$ cat config.mk
export PLATFORM = ihp-sg13g2
export DESIGN_NAME = tdm_mux
export DESIGN_NICKNAME = d
export VERILOG_FILES = /design/src/rtl/tdm_mux_pkg.sv /design/src/rtl/rr_next_ch.sv /design/src/rtl/tdm_mux.sv
export SDC_FILE = /design/constraint.sdc
export NUM_CORES = 1
export LEC_CHECK = 0
export BUFFER_PORTS_ARGS = -buffer_cell sg13g2_buf_2
export CAP_MARGIN = 20
export CORE_AREA = 18 18 81 84
export CTS_BUF_LIST = sg13g2_buf_8 sg13g2_buf_16
export CTS_CLUSTER_SIZE = 7
export DETAILED_ROUTE_END_ITERATION = 8
export DIE_AREA = 0 0 99 102
export HOLD_SLACK_MARGIN = 0.15
export PLACE_DENSITY = 0.78
export SLEW_MARGIN = 20
export SYNTH_ARGS = -nofsm -noshare
export SYNTH_HDL_FRONTEND = slang
export SYNTH_SLANG_ARGS = --single-unit
$ cat constraint.sdc
create_clock -name clk -period 1.4 [get_ports clk]
set_input_delay 0.14 -clock clk [delete_from_list [all_inputs] [get_ports clk]]
set_output_delay 0.14 -clock clk [all_outputs]
set_load 0.01 [all_outputs]
$ cat src/rtl/tdm_mux_pkg.sv
// tdm_mux_pkg: shared definitions for the TDM multiplexer slice.
//   state_t    - controller states (idle, manual select, auto-scan)
//   MODE_*     - encodings of the mode input
//   tdm_clog2  - ceiling log2 used for select / counter widths (min 1)
package tdm_mux_pkg;

  typedef enum logic [1:0] {
    ST_IDLE = 2'd0,
    ST_MAN  = 2'd1,
    ST_SCAN = 2'd2
  } state_t;

  localparam logic MODE_MAN  = 1'b0;
  localparam logic MODE_AUTO = 1'b1;

  // Width needed to hold values 0..n-1; never narrower than one bit.
  function automatic int tdm_clog2(input int n);
    int r;
    r = 1;
    for (int i = 1; i < 31; i++) begin
      if (int'(32'd1 << i) < n) r = i + 1;
      else r = r;
    end
    return r;
  endfunction

endpackage

$ cat src/rtl/rr_next_ch.sv
// rr_next_ch: combinational round-robin search over an enable mask.
//   cur_ch    - channel currently being served
//   ch_en     - per-channel enable mask
//   next_ch   - first enabled channel above cur_ch, else lowest enabled
//   wrapped   - 1 when the search had to wrap to the lowest enabled channel
//   lowest_ch - lowest enabled channel (0 when the mask is empty)
module rr_next_ch
  import tdm_mux_pkg::*;
#(
  parameter int N_CH = 4
) (
  input  logic [tdm_clog2(N_CH)-1:0] cur_ch,
  input  logic [N_CH-1:0]            ch_en,
  output logic [tdm_clog2(N_CH)-1:0] next_ch,
  output logic                       wrapped,
  output logic [tdm_clog2(N_CH)-1:0] lowest_ch
);

  localparam int SEL_W = tdm_clog2(N_CH);

  logic [SEL_W-1:0] hi_s;
  logic             hi_found_s;
  logic [SEL_W-1:0] low_s;

  // Scan from the top down so the lowest qualifying index is the one kept.
  always_comb begin
    hi_s       = '0;
    hi_found_s = 1'b0;
    low_s      = '0;
    for (int k = N_CH - 1; k >= 0; k--) begin
      hi_s       = (ch_en[k] && (k > int'(cur_ch))) ? SEL_W'(k) : hi_s;
      hi_found_s = hi_found_s | (ch_en[k] && (k > int'(cur_ch)));
      low_s      = ch_en[k] ? SEL_W'(k) : low_s;
    end
    next_ch   = hi_found_s ? hi_s : low_s;
    wrapped   = ~hi_found_s;
    lowest_ch = low_s;
  end

endmodule

$ cat src/rtl/tdm_mux.sv
// tdm_mux: time-division multiplexer with manual select and auto-scan.
//   clk, rst_n  - clock, asynchronous active-low reset
//   in          - flat bus, channel k at bits [k*W +: W]
//   sel         - manual channel select
//   mode        - 0 manual, 1 auto-scan
//   ch_en       - auto-scan channel enable mask
//   out         - registered selected data
//   out_ch      - channel index driving out
//   out_valid   - out/out_ch carry a legal selection
//   frame_start - pulse when the scan starts over at the lowest enabled channel
module tdm_mux
  import tdm_mux_pkg::*;
#(
  parameter int N_CH  = 4,
  parameter int W     = 8,
  parameter int DWELL = 4
) (
  input  logic                       clk,
  input  logic                       rst_n,
  input  logic [N_CH*W-1:0]          in,
  input  logic [tdm_clog2(N_CH)-1:0] sel,
  input  logic                       mode,
  input  logic [N_CH-1:0]            ch_en,
  output logic [W-1:0]               out,
  output logic [tdm_clog2(N_CH)-1:0] out_ch,
  output logic                       out_valid,
  output logic                       frame_start
);

  localparam int SEL_W = tdm_clog2(N_CH);
  localparam int CNT_W = tdm_clog2(DWELL);

  state_t           state_r, state_d;
  logic [CNT_W-1:0] cnt_r, cnt_d;
  logic [SEL_W-1:0] cur_ch_r, cur_ch_d;
  logic [SEL_W-1:0] och_d;
  logic             vld_d;
  logic             fs_d;
  logic [W-1:0]     data_d;

  logic [SEL_W-1:0] next_ch_s;
  logic             wrapped_s;
  logic [SEL_W-1:0] lowest_s;
  logic             sel_ok_s;

  rr_next_ch #(.N_CH(N_CH)) u_next (
    .cur_ch    (cur_ch_r),
    .ch_en     (ch_en),
    .next_ch   (next_ch_s),
    .wrapped   (wrapped_s),
    .lowest_ch (lowest_s)
  );

  assign sel_ok_s = (int'(sel) < N_CH);

  // Next-state decode; the outputs follow the channel chosen at this same edge.
  always_comb begin
    state_d  = state_r;
    cnt_d    = cnt_r;
    cur_ch_d = cur_ch_r;
    och_d    = '0;
    vld_d    = 1'b0;
    fs_d     = 1'b0;
    case (mode)
      MODE_MAN: begin
        state_d = ST_MAN;
        cnt_d   = '0;
        if (sel_ok_s) begin
          och_d = sel;
          vld_d = 1'b1;
        end else begin
          och_d = '0;
          vld_d = 1'b0;
        end
      end
      MODE_AUTO: begin
        if (ch_en == '0) begin
          // Nothing to scan: park, keep cur_ch, outputs stay cleared.
          state_d = ST_IDLE;
          cnt_d   = '0;
        end else begin
          state_d = ST_SCAN;
          vld_d   = 1'b1;
          case (state_r)
            ST_SCAN: begin
              if (cnt_r == CNT_W'(DWELL - 1)) begin
                cur_ch_d = next_ch_s;
                cnt_d    = '0;
                fs_d     = wrapped_s;
              end else begin
                cnt_d = cnt_r + CNT_W'(1);
              end
            end
            default: begin
              // Entry from idle or manual starts a fresh frame.
              cur_ch_d = lowest_s;
              cnt_d    = '0;
              fs_d     = 1'b1;
            end
          endcase
          och_d = cur_ch_d;
        end
      end
      default: begin
        state_d = ST_IDLE;
        cnt_d   = '0;
      end
    endcase
  end

  // Data select for the chosen channel; zero when the selection is not valid.
  always_comb begin
    data_d = '0;
    for (int k = 0; k < N_CH; k++) begin
      data_d = (vld_d && (och_d == SEL_W'(k))) ? in[k*W +: W] : data_d;
    end
  end

  // State, dwell counter, current channel and output registers.
  always_ff @(posedge clk or negedge rst_n) begin
    if (!rst_n) begin
      state_r     <= ST_IDLE;
      cnt_r       <= '0;
      cur_ch_r    <= '0;
      out         <= '0;
      out_ch      <= '0;
      out_valid   <= 1'b0;
      frame_start <= 1'b0;
    end else begin
      state_r     <= state_d;
      cnt_r       <= cnt_d;
      cur_ch_r    <= cur_ch_d;
      out         <= data_d;
      out_ch      <= och_d;
      out_valid   <= vld_d;
      frame_start <= fs_d;
    end
  end

endmodule

# Yosys cells after proc, flatten, opt, wreduce, memory -nomap -nowiden
# Index checks and enable logic that the tools add are counted.
classes:
  muxes: 28
  bitwise_logic: 5
  order_cmp: 3
  n_reduce_logical: 10
  n_addsub: 1
  n_eq_ne: 5
ops:
  columns: ["op", "count"]
  rows:
  - ["8-bit 2-to-1 mux", 4]
  - ["2-bit 2-to-1 mux", 15]
  - ["2-bit one-hot mux with 2 select lines", 3]
  - ["2-bit == test (second input constant)", 4]
  - ["1-bit logical AND", 7]
  - ["1-bit 2-to-1 mux", 5]
  - ["2-bit greater-than comparator (first input constant)", 2]
  - ["4-bit zero test", 1]
  - ["1-bit NOT", 3]
  - ["2-bit by 1-bit adder with 2-bit output (second input constant)", 1]
  - ["2-bit by 1-bit == test with 1-bit output (second input constant)", 1]
  - ["1-bit by 2-bit greater-than comparator with 1-bit output (first input constant)", 1]
  - ["2-bit zero test", 1]
  - ["1-bit bitwise OR", 2]
  - ["1-bit one-hot mux with 2 select lines", 1]
  - ["2-bit AND reduction", 1]
word_totals:
  inputBits: 41
  elab_cells: 59
  regBits: 18

# Longest topological paths before layout
# Gate-level depths: netlist of run 1.
logic_depth:
  ltp_word: 16
  depth_mapped: 7
  ltp_nobuf: 6

# Modules after synthesis
# A second synthesis of run 1 with hierarchy kept.
unflattened:
  cells_unflattened: 111
  hier_area_um2: 1857.6
modules_own_cells:
  columns: ["mod", "seq_area_each_um2", "n_inst", "cells_per_inst", "area_per_inst_um2"]
  rows:
  - ["tdm_mux", 881.8, 1, 90, 1663.5]
  - ["rr_next_ch", 0.0, 1, 21, 194.1]

# Least setup slack after synthesis of run 1
# No wires, ideal clock.
synth_path:
  path_type: "register to register"
  start: "register cnt_r[0]"
  end: "register out[2]"
  arrival_time_ns: 1.034
  path_slack_ns: 0.243
  path_stages_with_launch: 8
  required_ns: 1.277
  synth_period_minus_slack_ns: 1.157
  path_cell_list: "dfrbpq_1 -> and2_1 -> buf_1 -> nor3_1 -> nor2_1 -> a221oi_1 -> buf_4 -> mux4_1"
synth_via:
  elab_chain_len: 11
synth_rtl:
  columns: ["element", "line_no", "text"]
  rows:
  - ["start: declaration", "tdm_mux.sv:34", "logic [CNT_W-1:0] cnt_r, cnt_d;"]
  - ["start signal: assignment", "tdm_mux.sv:131", "cnt_r <= cnt_d;"]
  - ["2-bit == test (*)", "tdm_mux.sv:86", "if (cnt_r == CNT_W'(DWELL - 1)) begin"]
  - ["2-bit 2-to-1 mux (*)", "tdm_mux.sv:86", null]
  - ["2-bit 2-to-1 mux (*)", "tdm_mux.sv:84", "case (state_r)"]
  - ["2-bit 2-to-1 mux (*)", "tdm_mux.sv:77", "if (ch_en == '0) begin"]
  - ["2-bit one-hot mux with 2 select lines (*)", "tdm_mux.sv:64", "case (mode)"]
  - ["2-bit zero test", "tdm_mux.sv:115", "data_d = (vld_d && (och_d == SEL_W'(k))) ? in[k*W +: W] : data_d;"]
  - ["1-bit logical AND", "tdm_mux.sv:115", null]
  - ["8-bit 2-to-1 mux (3 in a row)", "tdm_mux.sv:115", null]
  - ["8-bit 2-to-1 mux (*)", "tdm_mux.sv:115", null]
  - ["via data_d[2]", "tdm_mux.sv:39", "logic [W-1:0] data_d;"]
  - ["end signal: assignment", "tdm_mux.sv:133", "out <= data_d;"]
  - ["end: declaration", "tdm_mux.sv:24", "output logic [W-1:0] out,"]
# Mark *: on every way through the listed nets, which the timed path passes. The rest lies on a longest branch.
# A chain may end at the register's enable or synchronous reset.

# Final worst setup path of run 1
layout_path:
  start: "register state_r[0]"
  end: "register out[7]"
layout_via:
  elab_chain_len: 10
layout_rtl:
  columns: ["element", "line_no", "text"]
  rows:
  - ["start: declaration", "tdm_mux.sv:33", "state_t state_r, state_d;"]
  - ["start signal: assignment", "tdm_mux.sv:130", "state_r <= state_d;"]
  - ["2-bit == test (*)", "tdm_mux.sv:84", null]
  - ["2-bit 2-to-1 mux (*)", "tdm_mux.sv:84", null]
  - ["2-bit 2-to-1 mux (*)", "tdm_mux.sv:77", null]
  - ["2-bit one-hot mux with 2 select lines (*)", "tdm_mux.sv:64", null]
  - ["2-bit zero test", "tdm_mux.sv:115", null]
  - ["1-bit logical AND", "tdm_mux.sv:115", null]
  - ["8-bit 2-to-1 mux (3 in a row)", "tdm_mux.sv:115", null]
  - ["8-bit 2-to-1 mux (*)", "tdm_mux.sv:115", null]
  - ["via data_d[7]", "tdm_mux.sv:39", null]
# Marked as above.

==> results of run 1 <==
## area by class of cell
cell class	count	area, µm²
clock inverters	2	10.9
fillers	205	1590
clock buffers	5	118
multi-input cells	62	824
flip-flops and latches	18	882
repair buffers	60	546
inverters	8	43.5
## final timing paths
check                                        end  slack [ns]  depth (start not counted)
setup / recovery                out[7]$_DFF_PN0_        0.14                          7
hold / removal              state_r[0]$_DFF_PN0_        0.18                          2
setup reg to reg                out[7]$_DFF_PN0_        0.14                          7
hold reg to reg               cnt_r[0]$_DFF_PN0_        0.32                          1
max in group asynchronous       out[1]$_DFF_PN0_        0.89                          2
min in group asynchronous  frame_start$_DFF_PN0_        0.24                          1
## cells in the final DEF (no fill, tap or decap), drive strengths merged
master	instances
o21ai	6
nand2	6
mux4	8
xnor2	1
nand4	2
buf	65
inv	10
nand2b	3
nor2	4
and2	9
nor3	3
a21oi	6
or2	1
nand3	2
a221oi	1
dfrbpq	18
a22oi	3
nor4	1
nor2b	6
## state kept, by name, summed over array words and instances (netlist names)
name / count
cnt_r: 2
out: 8
cur_ch_r: 2
out_ch: 2
state_r: 2
frame_start: 1
out_valid: 1
## routing by layer
layer	vias to the layer above	share of wire, %
Metal1	475	-
Metal2	389	60
Metal3	41	34
Metal4	0	6.0
Metal5	-	0
## worst register-to-register path, stage by stage, from the launching register on
cell             delay, ns
sg13g2_dfrbpq_1       0.18
sg13g2_nand2b_2       0.15
sg13g2_nor2_1         0.10
sg13g2_a22oi_1        0.11
sg13g2_a221oi_1       0.15
sg13g2_buf_4          0.17
sg13g2_buf_2          0.13
sg13g2_mux4_1         0.15
## metrics by stage
| stage | cells | total power [mW] | hold slack (ns) | instance area, µm² | TNS, ns |
|---|---|---|---|---|---|
| floorplan | 91 | 0.908 | 0.199 | 1780 | 0 |
| finish | 155 | 1.41 | 0.178 | 2420 | 0 |
| global placement | 147 | 1.01 | 0.290 | 2280 | 0 |
| global route | 155 | 1.46 | 0.200 | 2420 | 0 |
| detailed placement | 147 | 1.02 | 0.312 | 2280 | -0.0660 |
| CTS | 154 | 1.41 | 0.182 | 2410 | 0 |
## power by group
group          internal [mW]  total, mW  switching (mW)
Clock                  0.267      0.393           0.126
Sequential             0.759      0.778          0.0189
Combinational          0.138      0.237          0.0987
## repair_timing
action | CTS | global route
endpoints found under the setup margin | 0 | 4
resized for setup | 0 | 2
setup buffers | 0 | 1
## kinds of logic (layout without fill, tap and decap cells)
family / count (synthesis) / in the layout / share of synthesized area, %
xor+xnor: 1 / 1 / 0.816
mux: 8 / 8 / 17.1
compound gates: 16 / 16 / 8.76
simple gates: 37 / 37 / 19.6
buf+inv: 11 / 75 / 4.18
flops: 18 / 18 / 49.5
==> flow_metrics.env, run 1 <==
export IMPL_synth_common_cells="sg13g2_dfrbpq_1, sg13g2_and2_1, sg13g2_inv_1, sg13g2_mux4_1"
export IMPL_routed_wire_length_mm=4.08
export IMPL_outcome="finished clean"
export IMPL_grt_first_pass_wirelength_mm=6.32
export IMPL_die_h_um=102
export IMPL_timing_final_ws_setup_ns=0.135
export IMPL_synth_sequential_area_ratio_pct=49.5
export IMPL_io_pins=53
export IMPL_detail_route_drc_violations=0
export IMPL_metal4_track_utilization_from_global_routing_pct=0.893
export IMPL_timing_hold_worst_start="mode"
export IMPL_worstSetupStartpoint="state_r[0]$_DFF_PN0_"
export IMPL_initial_core_util_pct=44.4
export IMPL_maximum_number_of_pins_on_one_net_before_global_route_repair=9
export IMPL_layout_drive_gt1_share_pct=41.3
export IMPL_fanout_violations=0
export IMPL_number_of_antenna_violations_at_the_first_check_in_global_routing=0
export IMPL_critical_path_cell_list="nand2b_2, nor2_1, a22oi_1, a221oi_1, buf_4, buf_2, mux4_1"
export IMPL_grt_use_metal3_pct=6.58
export IMPL_width_of_the_die_um=99
export IMPL_antenna_violating_nets_post_route=0
export IMPL_pre_cts_slack_ns=-0.0276
export IMPL_route_layer_metal2_wl_mm=2.44
export IMPL_area_enclosed_by_the_die_boundary_mm2=0.0101
export IMPL_utilization_pct=60.5
export IMPL_synth_seq_cells=18
export IMPL_period_share_pct=90.3
export IMPL_required_ns=1.41
export IMPL_final_hold_violation_count=0
export IMPL_nets=196
export IMPL_holdCritPathClass="input port to flop"
export IMPL_p_leak_nw=117
export IMPL_drtIter0Drc=33
export IMPL_clock_latency_ns=0.13
export IMPL_relSlewSlack_pct=92.0
export IMPL_synthMostInstantiatedCell="sg13g2_dfrbpq_1"
export IMPL_ctsHoldBuffers=0
export IMPL_area_growth_syn_to_layout_pct=36.2
export IMPL_syn_nets=132
export IMPL_synthesis_yosys_warnings=1
export IMPL_setup_repair_after_global_routing_missed_its_margin="false"
export IMPL_worst_clock_skew_ns=0.00105
export IMPL_coreArea_mm2=0.00401
export IMPL_worst_endpoint_arrival_ns=1.27
export IMPL_cts_buffers_inserted=5
export IMPL_route_metal3_wl_mm=1.39
export IMPL_synth_area_leaders="sg13g2_dfrbpq_1, sg13g2_mux4_1, sg13g2_and2_1"
export IMPL_netlist_instances=91
export IMPL_clock_tree_buffer_depth=2
export IMPL_grt_usage_pct=5.75
export IMPL_cts_htree_levels=2
export IMPL_globalRouteOverflowTotal=0
export IMPL_critical_path_reg2reg_startpoint="state_r[0]$_DFF_PN0_"
export IMPL_p_per_area_mw_per_mm2=581
export IMPL_synthDistinctLibCells=23
export IMPL_tap_cells=0
export IMPL_place_port_buffers=52
export IMPL_grt_busiest_layer="Metal2"
export IMPL_setup_viol=0
export IMPL_slew_viol_final=0
export IMPL_post_drt_via_cell_ratio=5.84
export IMPL_syn_avg_cell_area_um2=19.6
export IMPL_critPathMaxFanout=6
export IMPL_hpwlAfterDp_mm=3.56
export IMPL_drv_max_cap_violation_count=0
export IMPL_netlist_area_mm2=0.00178
export IMPL_slowest_delay_ns=0.18
export IMPL_tritoncts="done"
export IMPL_worst_path_max_delay_cell="sg13g2_dfrbpq_1"
export IMPL_yosys_area_top_type_share_pct=49.5
export IMPL_clk_pin_slew_worst_paths_ns=0.02
export IMPL_drtPass1Iterations=4
export IMPL_timing_fmax_mhz=791
export IMPL_total_number_of_vias=905
export IMPL_crit_end_element="flop"
export IMPL_cts_root_buffer_cell="sg13g2_buf_8"
export IMPL_gr_usage_metal2_pct=16.7
export IMPL_first_global_vias=957
export IMPL_crit_family="buffers and inverters"
export IMPL_metal4RoutedLength_um=244
export IMPL_critical_path_buf_inv_count=2
export IMPL_worst_slew_pin_slew_ns=0.201
export IMPL_postSynth_topFlopCell="sg13g2_dfrbpq_1"
export IMPL_route_detailed_wl_per_inst_um=26.3
export IMPL_start_kind="flop"
export IMPL_numClockSinks=18
export IMPL_synth_top_area_cell="sg13g2_dfrbpq_1"
export IMPL_crit_type="flop to flop"
export IMPL_std_cell_rows=17
export IMPL_finalWeightedCongestion=0.573
export IMPL_timing_final_crit_period_ns=1.26
export IMPL_antenna_cells_inserted=0
export IMPL_vdd_ir_drop_max_uv=2310
No activity file was read; power rests on OpenSTA's default activity.
==> run 2, diff against run 1 <==
ABC_AREA = 1   (was default)
CORE_AREA = default   (was 18 18 81 84)
CORE_UTILIZATION = 48   (was default)
DIE_AREA = default   (was 0 0 99 102)
PLACE_DENSITY = 0.81   (was 0.78)
SYNTH_HIERARCHICAL = 1   (was default)
==> run 2 against run 1 <==
Worst hold slack worse by 0.0065 ns. Register-to-register slack worse by 0.11 ns. Total power is 1.7% higher. Critical path depth is 7 higher. Clock skew is 0.00078 ns higher. Highest routed layer unchanged.
==> flow_metrics.env, run 2 <==
export IMPL_netlist_area_mm2=0.00191
export IMPL_slew_viol_final=0
export IMPL_route_detailed_wl_per_inst_um=21.5
export IMPL_postSynth_topFlopCell="sg13g2_dfrbpq_1"
export IMPL_setup_viol=0
export IMPL_timing_fmax_mhz=725
export IMPL_fillers=187
export IMPL_worst_r2r_setup_slack_ns=0.02
export IMPL_utilization_pct=71.7
export IMPL_crit_end_element="flop"
export IMPL_cts_buffers_inserted=5
export IMPL_timing_final_crit_period_ns=1.38
export IMPL_final_hold_violation_count=0
export IMPL_multi_input_area_um2=914
export IMPL_synthMostInstantiatedCell="sg13g2_nand2_1"
export IMPL_layout_drive_gt1_share_pct=39.3
export IMPL_area_enclosed_by_the_die_boundary_mm2=0.00962
export IMPL_fanout_violations=0
export IMPL_ctsHoldBuffers=0
export IMPL_area_growth_syn_to_layout_pct=41.8
export IMPL_drtPass1Iterations=4
export IMPL_vdd_ir_drop_max_uv=3880
export IMPL_syn_nets=183
export IMPL_worst_clock_skew_ns=0.00183
export IMPL_critical_path_reg2reg_startpoint="cur_ch_r[0]$_DFFE_PN0P_"
export IMPL_tap_cells=0
export IMPL_antenna_cells_inserted=0
export IMPL_first_global_vias=1165
export IMPL_yosys_area_top_type_share_pct=46.2
export IMPL_detail_route_drc_violations=0
export IMPL_p_leak_nw=86.7
export IMPL_width_of_the_die_um=98.1
export IMPL_min_path_cells=2
export IMPL_finalWeightedCongestion=0.550
export IMPL_io_pins=53
export IMPL_largest_reg_flops=8
export IMPL_cts_root_buffer_cell="sg13g2_buf_8"
export IMPL_synth_common_cells="sg13g2_nand2_1, sg13g2_nand3_1, sg13g2_dfrbpq_1"
export IMPL_holdCritPathClass="input port to flop"
export IMPL_synth_area_leaders="sg13g2_dfrbpq_1, sg13g2_nand2_1, sg13g2_nand3_1"
export IMPL_final_cell_area_mm2=0.00271
export IMPL_most_frequent_standard_cell_in_the_layout_excluding_fill_and_tap_cells="sg13g2_buf_2"
export IMPL_synthesis_yosys_warnings=4
export IMPL_drtIter0Drc=68
export IMPL_synthDistinctLibCells=18
export IMPL_clock_tree_buffer_depth=2
export IMPL_clk_pin_slew_worst_paths_ns=0.03
export IMPL_p_per_area_mw_per_mm2=529
export IMPL_initial_core_util_pct=50.6
export IMPL_outcome="finished clean"
export IMPL_regToRegEndpoint="out[4]$_DFF_PN0_"
export IMPL_setup_repair_after_global_routing_missed_its_margin="true"
export IMPL_numClockSinks=18
export IMPL_hpwlAfterDp_mm=3.82
export IMPL_syn_avg_cell_area_um2=13.4
export IMPL_timing_hold_worst_start="mode"
export IMPL_number_of_antenna_violations_at_the_first_check_in_global_routing=0
export IMPL_sequential_cell_area_um2=885
export IMPL_cell_area_after_placement_mm2=0.00244
export IMPL_total_number_of_vias=1180
export IMPL_grt_usage_pct=7.10
export IMPL_worst_endpoint_arrival_ns=1.40
export IMPL_synth_seq_cells=18
export IMPL_antenna_violating_nets_post_route=0
export IMPL_place_port_buffers=52
export IMPL_globalRouteOverflowTotal=0
export IMPL_registers_top_by_ff_count="out"
export IMPL_worst_slew_pin_slew_ns=0.228
export IMPL_nets=260
export IMPL_cts_htree_levels=2
export IMPL_die_h_um=98.1
export IMPL_start_kind="flop"
export IMPL_relSlewSlack_pct=90.9
export IMPL_final_cell_mix="sg13g2_buf_2, sg13g2_nand2_1, sg13g2_nand3_1"
export IMPL_synth_top_area_cell="sg13g2_dfrbpq_1"
export IMPL_maximum_number_of_pins_on_one_net_before_global_route_repair=9
export IMPL_clock_latency_ns=0.14
export IMPL_end_point_of_the_worst_hold_path="state_r[0]$_DFF_PN0_"
export IMPL_coreArea_mm2=0.00377
export IMPL_period_share_pct=98.5
export IMPL_netlist_instances=142
export IMPL_routed_wire_length_mm=4.71
export IMPL_critPathMaxFanout=5
export IMPL_tritoncts="done"
export IMPL_required_ns=1.42
export IMPL_std_cell_rows=16
export IMPL_synth_sequential_area_ratio_pct=46.2
export IMPL_crit_type="flop to flop"
export IMPL_drv_max_cap_violation_count=0
export IMPL_post_drt_via_cell_ratio=5.39
export IMPL_grt_first_pass_wirelength_mm=7.22
export IMPL_ff2ff_path_depth=14
## run 2: cell types whose count changed in the layout (fill, tap and decap cells not counted), moves of 7 or more
| cell | delta |
|---|---|
| sg13g2_and2_1 | -9 |
| sg13g2_buf_1 | +7 |
| sg13g2_mux4_1 | -8 |
| sg13g2_nand2_1 | +34 |
| sg13g2_nand2_2 | +8 |
| sg13g2_nand3_1 | +22 |
## run 2: worst max-delay path, stage by stage (launching register included)
cell and delay (ns):
sg13g2_dfrbpq_2 0.19, sg13g2_inv_2 0.03, sg13g2_o21ai_1 0.14, sg13g2_nand2_2 0.09, sg13g2_nor2_2 0.07, sg13g2_nor2_2 0.03, sg13g2_nand3_1 0.05, sg13g2_nand3_1 0.12
sg13g2_buf_1 0.11, sg13g2_a21oi_2 0.12, sg13g2_buf_2 0.12, sg13g2_nand3_1 0.07, sg13g2_nand2_1 0.05, sg13g2_nor2b_1 0.04, sg13g2_nand2_1 0.04
## run 2: where the power goes
group | internal [mW] | switching [mW] | total, mW
clock | 0.267 | 0.139 | 0.406
sequential | 0.756 | 0.0117 | 0.768
combinational | 0.125 | 0.133 | 0.258
total | 1.15 | 0.284 | 1.43
## run 2: cell families (layout without fill, tap and decap cells)
logic type | Yosys count | after routing | synth area share, %
AO/OA/AOI/OAI | 6 | 6 | 3.14
buffers and inverters | 19 | 96 | 7.51
flip-flops | 18 | 18 | 46.2
AND/OR/NAND/NOR | 99 | 99 | 43.2
## run 2: worst max-delay path by stage
stage	from	endpoint	slack [ns]	cells after the start
5_1_grt	cur_ch_r[0]$_DFFE_PN0P_	out[4]$_DFF_PN0_	-0.13	14
3_3_place_gp	cur_ch_r[1]$_DFFE_PN0P_	out[5]$_DFF_PN0_	0.05	12
4_1_cts	cur_ch_r[1]$_DFFE_PN0P_	out[3]$_DFF_PN0_	0.009	14
6_report	cur_ch_r[0]$_DFFE_PN0P_	out[4]$_DFF_PN0_	0.02	14
2_1_floorplan	cur_ch_r[1]$_DFFE_PN0P_	out[2]$_DFF_PN0_	0.14	13
3_5_place_dp	cur_ch_r[1]$_DFFE_PN0P_	out[3]$_DFF_PN0_	-0.04	14
## run 2: per-layer routing
layer   GRT usage [%]  share of wire, %  vias up  wire length, µm
Metal1              -                 -      621                -
Metal2           19.1                53      513             2510
Metal3           10.4                42       46             1980
Metal4              0               4.8        0              225
Metal5              0                 0        -                0
## run 2: cell type report
class | count | area share [%]
multi-input cells | 105 | 33.8
flip-flops and latches | 18 | 32.7
repair buffers | 72 | 24.8
clock buffers | 5 | 4.36
inverters | 17 | 3.95
clock inverters | 2 | 0.402
## run 2: repair_timing
item | 4_1_cts | 5_1_grt
endpoints found under the setup margin | 5 | 8
pin swaps | 1 | 8
setup buffers | 2 | 6
gates resized for setup | 0 | 18
## run 2: per-stage QoR
stage	worst slack (ns)	hold slack, ns	setup TNS, ns	power [mW]	std cells
3_3_place_gp	0.0517	0.301	0	0.987	204
6_report	0.0213	0.171	0	1.43	219
5_1_grt	-0.132	0.175	-0.833	1.49	219
3_5_place_dp	-0.0351	0.300	-0.0351	0.997	204
2_1_floorplan	0.135	0.217	0	0.885	142
4_1_cts	0.00894	0.162	0	1.41	213
==> run 3, diff against run 2 <==
CORE_MARGIN = 20   (was default)
CTS_BUF_LIST = default   (was sg13g2_buf_8 sg13g2_buf_16)
==> run 3 against run 2 <==
The run now ends with negative setup slack unresolved. Non-clock buffer count rose by 9. Combinational power rose by 8.1%. Wire length rose by 12%. Register-to-register slack got worse by 0.07 ns. Via count rose by 4.1%. Sequential power fell by 0.7%. Cell count rose by 4.1%. Cell area rose by 2.7%. Sequential share of layout area fell by 0.87 points. Setup slack got worse by 0.068 ns. Critical path type unchanged.
==> flow_metrics.env, run 3 (synthesis gave the netlist of run 2 again) <==
export IMPL_crit_type="flop to flop"
export IMPL_period_share_pct=103
export IMPL_final_cell_mix="sg13g2_buf_2, sg13g2_nand2_1, sg13g2_nand3_1"
export IMPL_final_cells=228
export IMPL_relSlewSlack_pct=91.4
export IMPL_layout_drive_gt1_share_pct=38.6
export IMPL_critical_path_buf_inv_count=2
export IMPL_nets=269
export IMPL_antenna_cells_inserted=0
export IMPL_p_per_area_mw_per_mm2=440
export IMPL_grt_usage_pct=7.25
export IMPL_area_enclosed_by_the_die_boundary_mm2=0.0106
export IMPL_ff2ff_path_depth=14
export IMPL_detail_route_drc_violations=0
export IMPL_fanout_violations=0
export IMPL_cts_htree_levels=2
export IMPL_failed_checks="negative setup slack"
export IMPL_cts_root_buffer_cell="sg13g2_buf_2"
export IMPL_clock_latency_ns=0.19
export IMPL_antenna_violating_nets_post_route=0
export IMPL_total_number_of_vias=1228
export IMPL_route_detailed_wl_per_inst_um=23.1
export IMPL_sequential_cell_area_um2=885
export IMPL_critical_path_cell_list="inv_4, o21ai_1, nand2_1, nand2_2, nand2_2, nand3_1, nand3_1, nand2_2, nand2_2, buf_1, nor2_2, nand2_1, nor2b_1, nand2_1"
export IMPL_required_ns=1.47
export IMPL_drv_max_cap_violation_count=0
export IMPL_route_layer_metal2_wl_mm=2.84
export IMPL_setup_repair_after_global_routing_missed_its_margin="true"
export IMPL_setup_viol=3
export IMPL_critPathMaxFanout=6
export IMPL_finalWeightedCongestion=0.580
export IMPL_grt_first_pass_wirelength_mm=8.24
export IMPL_globalRouteOverflowTotal=0
export IMPL_worst_slew_pin_slew_ns=0.215
export IMPL_final_hold_violation_count=0
export IMPL_crit_end_element="flop"
export IMPL_numClockSinks=18
export IMPL_critical_path_reg2reg_startpoint="cur_ch_r[1]$_DFFE_PN0P_"
export IMPL_registers_top_by_ff_count="out"
export IMPL_utilization_pct=78.0
export IMPL_coreArea_mm2=0.00357
export IMPL_cts_buffers_inserted=5
export IMPL_timing_final_ws_setup_ns=-0.0470
export IMPL_regToRegEndpoint="out[2]$_DFF_PN0_"
export IMPL_initial_core_util_pct=53.5
export IMPL_clock_tree_buffer_depth=2
export IMPL_drtPass1Iterations=4
export IMPL_tap_cells=0
export IMPL_hpwlAfterDp_mm=4.09
export IMPL_slowest_delay_ns=0.21
export IMPL_worst_r2r_setup_slack_ns=-0.05
export IMPL_worst_path_max_delay_cell="sg13g2_dfrbpq_2"
export IMPL_p_leak_nw=67.1
export IMPL_route_metal3_wl_mm=2.21
export IMPL_drtIter0Drc=139
export IMPL_timing_final_crit_period_ns=1.45
export IMPL_die_h_um=103
export IMPL_number_of_antenna_violations_at_the_first_check_in_global_routing=0
export IMPL_crit_path_frequent_cell="sg13g2_nand2_2"
export IMPL_area_growth_syn_to_layout_pct=45.7
export IMPL_clk_pin_slew_worst_paths_ns=0.06
export IMPL_total_chip_power_mw=1.22
export IMPL_crit_family="simple AND/OR/NAND/NOR gates"
export IMPL_tritoncts="done"
export IMPL_worst_endpoint_arrival_ns=1.52
export IMPL_fin_worst_hold_slack_ns=0.191
export IMPL_io_pins=53
export IMPL_vdd_ir_drop_max_uv=4600
export IMPL_largest_reg_flops=8
export IMPL_worst_clock_skew_ns=0.00654
export IMPL_width_of_the_die_um=103
export IMPL_dp_cells=201
export IMPL_slew_viol_final=0
export IMPL_multi_input_area_um2=925
export IMPL_first_global_vias=1254
export IMPL_start_kind="flop"
export IMPL_std_cell_rows=15
export IMPL_place_port_buffers=52
export IMPL_timing_fmax_mhz=691
export IMPL_routed_wire_length_mm=5.27
export IMPL_outcome="finished with violations"
export IMPL_metal4RoutedLength_um=219
export IMPL_post_drt_via_cell_ratio=5.39
export IMPL_maximum_number_of_pins_on_one_net_before_global_route_repair=9
export IMPL_fillers=171
export IMPL_holdCritPathClass="input port to asynchronous set/reset pin"
export IMPL_most_frequent_standard_cell_in_the_layout_excluding_fill_and_tap_cells="sg13g2_buf_2"
## run 3: cell count changes in the layout (fill, tap and decap cells not counted), sizes merged
cell,delta
dlygate4sd3,+9
## run 3: worst max-delay path by stage
| stage | slack, ns | startpoint | end | cells past startpoint |
|---|---|---|---|---|
| 2_1_floorplan | 0.14 | cur_ch_r[1]$_DFFE_PN0P_ | out[2]$_DFF_PN0_ | 13 |
| 3_3_place_gp | 0.03 | cur_ch_r[0]$_DFFE_PN0P_ | out[3]$_DFF_PN0_ | 12 |
| 3_5_place_dp | -0.07 | cur_ch_r[1]$_DFFE_PN0P_ | out[5]$_DFF_PN0_ | 12 |
| 4_1_cts | 0.003 | cur_ch_r[0]$_DFFE_PN0P_ | out[5]$_DFF_PN0_ | 14 |
| 5_1_grt | -0.19 | cur_ch_r[1]$_DFFE_PN0P_ | out[2]$_DFF_PN0_ | 14 |
| 6_report | -0.05 | cur_ch_r[1]$_DFFE_PN0P_ | out[2]$_DFF_PN0_ | 14 |
## run 3: metrics by stage
step	setup TNS, ns	area (µm²)	setup WS, ns
5_1_grt	-1.30	2780	-0.191
4_1_cts	0	2730	0.00315
3_5_place_dp	-0.466	2420	-0.0737
6_report	-0.0755	2780	-0.0470
2_1_floorplan	0	1910	0.135
3_3_place_gp	0	2420	0.0297
## run 3: layer usage
layer	vias up	track usage [%]	part of all wire [%]
Metal5	-	0	0
Metal4	0	0	4.2
Metal3	54	10.6	42
Metal2	541	19.5	54
Metal1	633	-	-
## run 3: area by class of cell
class / count / share of cell area [%]
Clock buffer: 5 / 1.63
Inverter: 17 / 3.78
Timing Repair Buffer: 81 / 29.1
Clock inverter: 2 / 0.391
Multi-Input combinational cell: 105 / 33.3
Sequential cell: 18 / 31.8
## run 3: power by group
group          internal (mW)  switching, mW
logic                  0.137          0.142
registers              0.751         0.0120
clock network         0.0751          0.107
## run 3: repair_timing
item | in CTS | in global routing
pin swaps | 6 | 8
hold buffers | 9 | 0
gates resized for setup | 7 | 8
setup buffers | 8 | 4
endpoints found under the setup margin | 8 | 8
hold endpoints to repair | 11 | 0
